[src/rtl/ped_call_unit.sv]
// ============================================================================
// Module  : ped_call_unit
// Brief   : Pedestrian call latch with minimum wait, walk handshake, post-walk
//           hold-off, saturating press counter and wait indicator LED.
// Revision: 1.0  initial release
// ============================================================================
`default_nettype none

module ped_call_unit #(
  parameter int C_MIN_WAIT = 3,
  parameter int C_HOLDOFF  = 2,
  parameter int C_CNT_W    = 4
) (
  input  logic               clk,
  input  logic               rst,
  input  logic               blink,
  input  logic               inBtn,
  input  logic               inWalk,
  output logic               outReq,
  output logic               outWaitLed,
  output logic [C_CNT_W-1:0] outPresses
);

  localparam int C_MAXP = (C_MIN_WAIT > C_HOLDOFF) ? C_MIN_WAIT : C_HOLDOFF;
  localparam int C_TW   = (C_MAXP > 1) ? $clog2(C_MAXP) : 1;

  localparam logic [C_TW-1:0] C_WAIT_LAST = C_TW'((C_MIN_WAIT > 0) ? C_MIN_WAIT - 1 : 0);
  localparam logic [C_TW-1:0] C_HOLD_LAST = C_TW'((C_HOLDOFF > 0) ? C_HOLDOFF - 1 : 0);

  typedef enum logic [2:0] {
    S_IDLE    = 3'd0,
    S_ARMED   = 3'd1,
    S_CALL    = 3'd2,
    S_SERVED  = 3'd3,
    S_HOLDOFF = 3'd4
  } state_t;

  state_t               state_q, state_d;
  logic [C_TW-1:0]      cnt_q, cnt_d;
  logic [C_CNT_W-1:0]   presses_q, presses_d;
  logic                 btn_q, blink_q;
  logic                 req_q, led_q;
  logic                 press, tick;

  assign press = inBtn & ~btn_q;
  assign tick  = blink & ~blink_q;

  // Single counter serves as waitCnt in ARMED and holdCnt in HOLDOFF.
  always_comb begin
    state_d   = state_q;
    cnt_d     = cnt_q;
    presses_d = presses_q;
    case (state_q)
      S_IDLE: begin
        if (press) begin
          state_d   = (C_MIN_WAIT == 0) ? S_CALL : S_ARMED;
          cnt_d     = '0;
          presses_d = C_CNT_W'(1);
        end
      end
      S_ARMED: begin
        if (inWalk) begin
          state_d   = S_SERVED;
          presses_d = '0;
        end else begin
          if (press && presses_q != '1) presses_d = presses_q + C_CNT_W'(1);
          if (tick) begin
            if (cnt_q == C_WAIT_LAST) state_d = S_CALL;
            else                      cnt_d   = cnt_q + C_TW'(1);
          end
        end
      end
      S_CALL: begin
        if (inWalk) begin
          state_d   = S_SERVED;
          presses_d = '0;
        end else if (press && presses_q != '1) begin
          presses_d = presses_q + C_CNT_W'(1);
        end
      end
      S_SERVED: begin
        presses_d = '0;
        if (!inWalk) begin
          state_d = (C_HOLDOFF == 0) ? S_IDLE : S_HOLDOFF;
          cnt_d   = '0;
        end
      end
      S_HOLDOFF: begin
        if (tick) begin
          if (cnt_q == C_HOLD_LAST) state_d = S_IDLE;
          else                      cnt_d   = cnt_q + C_TW'(1);
        end
      end
      default: begin
        state_d   = S_IDLE;
        cnt_d     = '0;
        presses_d = '0;
      end
    endcase
  end

  // Outputs are derived from the next state so they change with the state register.
  always_ff @(posedge clk) begin
    btn_q   <= inBtn;
    blink_q <= blink;
    if (rst) begin
      state_q   <= S_IDLE;
      cnt_q     <= '0;
      presses_q <= '0;
      req_q     <= 1'b0;
      led_q     <= 1'b0;
    end else begin
      state_q   <= state_d;
      cnt_q     <= cnt_d;
      presses_q <= presses_d;
      req_q     <= (state_d == S_CALL);
      led_q     <= (state_d == S_SERVED) |
                   (((state_d == S_ARMED) | (state_d == S_CALL)) & blink);
    end
  end

  assign outReq     = req_q;
  assign outWaitLed = led_q;
  assign outPresses = presses_q;

endmodule

`default_nettype wire
[config.mk]
export PLATFORM = ihp-sg13g2
export DESIGN_NAME = ped_call_unit
export DESIGN_NICKNAME = d
export VERILOG_FILES = /design/src/rtl/ped_call_unit.sv
export SDC_FILE = /design/constraint.sdc
export NUM_CORES = 1
export LEC_CHECK = 0
export BUFFER_PORTS_ARGS = -buffer_cell sg13g2_buf_1
export CAP_MARGIN = 20
export CORE_AREA = 20 20 83 86
export DETAILED_ROUTE_END_ITERATION = 10
export DIE_AREA = 0 0 103 106
export GPL_TIMING_DRIVEN = 0
export PLACE_DENSITY = 0.5
export SLEW_MARGIN = 10
export SYNTH_ARGS = -nofsm -noshare
export SYNTH_HDL_FRONTEND = slang
export SYNTH_SLANG_ARGS = --single-unit
[constraint.sdc]
create_clock -name clk -period 1.4 [get_ports clk]
set_input_delay 0.07 -clock clk [delete_from_list [all_inputs] [get_ports clk]]
set_output_delay 0.07 -clock clk [all_outputs]
set_load 0.03 [all_outputs]
==> results.cfg <==
[critical_path]
r2r_slack_ns = 0.26
worst-path-buf-inv = 2
critPathLaunchType = input pin
end_kind = flip-flop
critPathMaxStageDelay_ns = 0.35
cp_max_fo = 4
r2r-end = outPresses[0]
r2r_start = state_q[2]
cp_slowest_cell = dlygate4sd3_1
critical_path_arrival_ns = 1.22
cpLargestDelayFamily = buffers and inverters
reg2regPathDepth = 6
worstPathRequired_ns = 1.45
path_class = input pin to flip-flop
path_cells = dlygate4sd3_1 > buf_1 > nand2b_1 > a221oi_1 > a21oi_1 > or3_1 > a21oi_2

[pwr]
leakage_nw = 142
power_uw = 754
ir_drop_mv = 2.12
p_per_area_nw_per_um2 = 487

[cells_and_area]
drive_gt1_frac = 0.0619
area_growth_pct = 17.5
layout.cells.most_common_list = dfrbpq_1 (13), tiehi (13), buf_1 (13)
finalNetCount = 119
diodes = 0
final_cell_area_um2 = 1550

[timing]
holdWs_ns = 0.0185
hold_viol = 0
setup-tns-final_ns = 0
drv_slew = 0
drv_fanout = 0
max-slew-margin-rel = 0.895
post-route-min-period_ns = 1.16
skew_ns = 0.00702
period_share = 0.830
worstMarginPinSlew_ns = 0.264
fmax_mhz = 861
rsz0062_at_grt = false
setup_viol = 0

[clock_network]
insertion_delay_ns = 0.18
cts_setup_buffers = 0
ctsHtreeMaxLevel = 1
cts.clk_slew.worst_paths_ns = 0.08
clockRootBuffer = buf_2
cts.sinks = 13
cts_inserted_buffers = 3
cts_tree = built
clock_path_buffers = 2

[worst_hold_path]
worstHoldStart = blink
hold_class = input pin to flip-flop
hold_path_end = blink_q
hold_path_depth = 1

[outcome]
status = finished clean

[drt]
wl_mm = 2.14
wl_per_cell_um = 18.9
drc = 0
drt_pre_antenna_iters = 4
vias_per_cell = 5.30
postRouteAntennaNets = 0
vias = 599
drt_iter0_markers = 38

[synthesis]
ys_ff_latch = 13
ys_types = 25
syn_area_per_cell_um2 = 15.9
synth_warnings = 1
syn_area_um2 = 1320
synth-main-ff-cell = dfrbpq_1
yosysSeqAreaShare = 0.483
syn_inst = 83

[floorplanning]
core_area_um2 = 3770
die_y_um = 106
n_tap_cell = 0
die_w_um = 103
rows = 16
pin_count = 11
design.die.area_um2 = 10900
start_util = 0.349

[global_routing]
grt-ovfl-total = 0
track_usage = 0.0304
grt_pass1_wl_mm = 3.61
antenna_found_initial = 0
grt_max_degree = 9
grt_pass1_vias = 626

[placed_design]
place_area_um2 = 1500
hpwl_mm = 1.67
gp_congestion = 0.478
io_buffers = 10

[flow_run]
cap_violations = 0
## stage by stage
stage / setup WS (ns) / utilization / std cells
4_1_cts: 0.251 / 0.410 / 113
3_5_place_dp: 0.290 / 0.397 / 108
2_1_floorplan: 0.393 / - / 95
3_3_place_gp: 0.285 / 0.391 / 105
5_1_grt: 0.130 / 0.410 / 113
6_report: 0.238 / 0.410 / 113
## cells by family (layout without fill, tap and decap cells)
family | count (synthesis) | after routing | synth area share
AO/OA/AOI/OAI | 17 | 17 | 0.127
other | 1 | 13 | 0.00551
XOR/XNOR | 4 | 4 | 0.0441
flip-flops | 13 | 13 | 0.483
AND/OR/NAND/NOR | 44 | 44 | 0.304
multiplexers | 1 | 1 | 0.0138
buffers and inverters | 3 | 21 | 0.0220
## final cells by class
type | count | area [um2]
tie | 13 | 94.3
timing repair buffer | 14 | 111
clock buffer | 3 | 27.2
inverter | 1 | 5.44
clock inverter | 1 | 5.44
fill | 248 | 2230
sequential | 13 | 637
buffer | 2 | 23.6
multi-input combinational | 66 | 644
## timing repair
item,4_1_cts,5_1_grt
hold buffers,1,0
endpoints found under the hold margin,1,0
resized for setup,0,0
## worst register-to-register path: cells and delay by family, from the launching register on
kind            cells  stage delay, ns
compound gates      3            0.44
buf+inv             2            0.20
flops               1            0.19
simple gates        1            0.17
## report_power, final
part	internal [mW]	switching, mW
Sequential	0.518	0.0110
Clock	0.0454	0.0782
Combinational	0.0425	0.0590
Total	0.606	0.148
## cell usage after synthesis, types with 3 or more instances
cell / n / area share
nand3_1: 3 / 0.021
nor3_1: 6 / 0.041
a21oi_1: 9 / 0.062
nor2b_1: 3 / 0.021
nor2_1: 5 / 0.028
nand2_1: 7 / 0.039
dfrbpq_1: 13 / 0.48
o21ai_1: 5 / 0.034
and2_1: 5 / 0.034
nand2b_1: 6 / 0.041
## registers in the layout (all words and copies together) (netlist names)
register	count
blink_q	1
btn_q	1
cnt_q	2
outPresses	4
outReq	1
outWaitLed	1
state_q	3
## how the worst max path moves through the flow
| stage | startpoint | depth (start not counted) | to |
|---|---|---|---|
| floorplan | outPresses[0] | 5 | outPresses[2] |
| global placement | state_q[0] | 5 | outPresses[0] |
| detailed placement | state_q[0] | 5 | outPresses[0] |
| CTS | state_q[2] | 6 | outPresses[0] |
| global route | state_q[0] | 5 | outPresses[0] |
| finish | inBtn | 7 | outPresses[0] |
## layer usage
| layer | vias up | track usage | wire length [um] |
|---|---|---|---|
| Metal1 | 341 | - | - |
| Metal2 | 252 | 0.0763 | 1070 |
| Metal3 | 6 | 0.0494 | 1030 |
| Metal4 | 0 | 0 | 47 |
| Metal5 | - | 0 | 0 |
(Power assumes the default switching activity.)
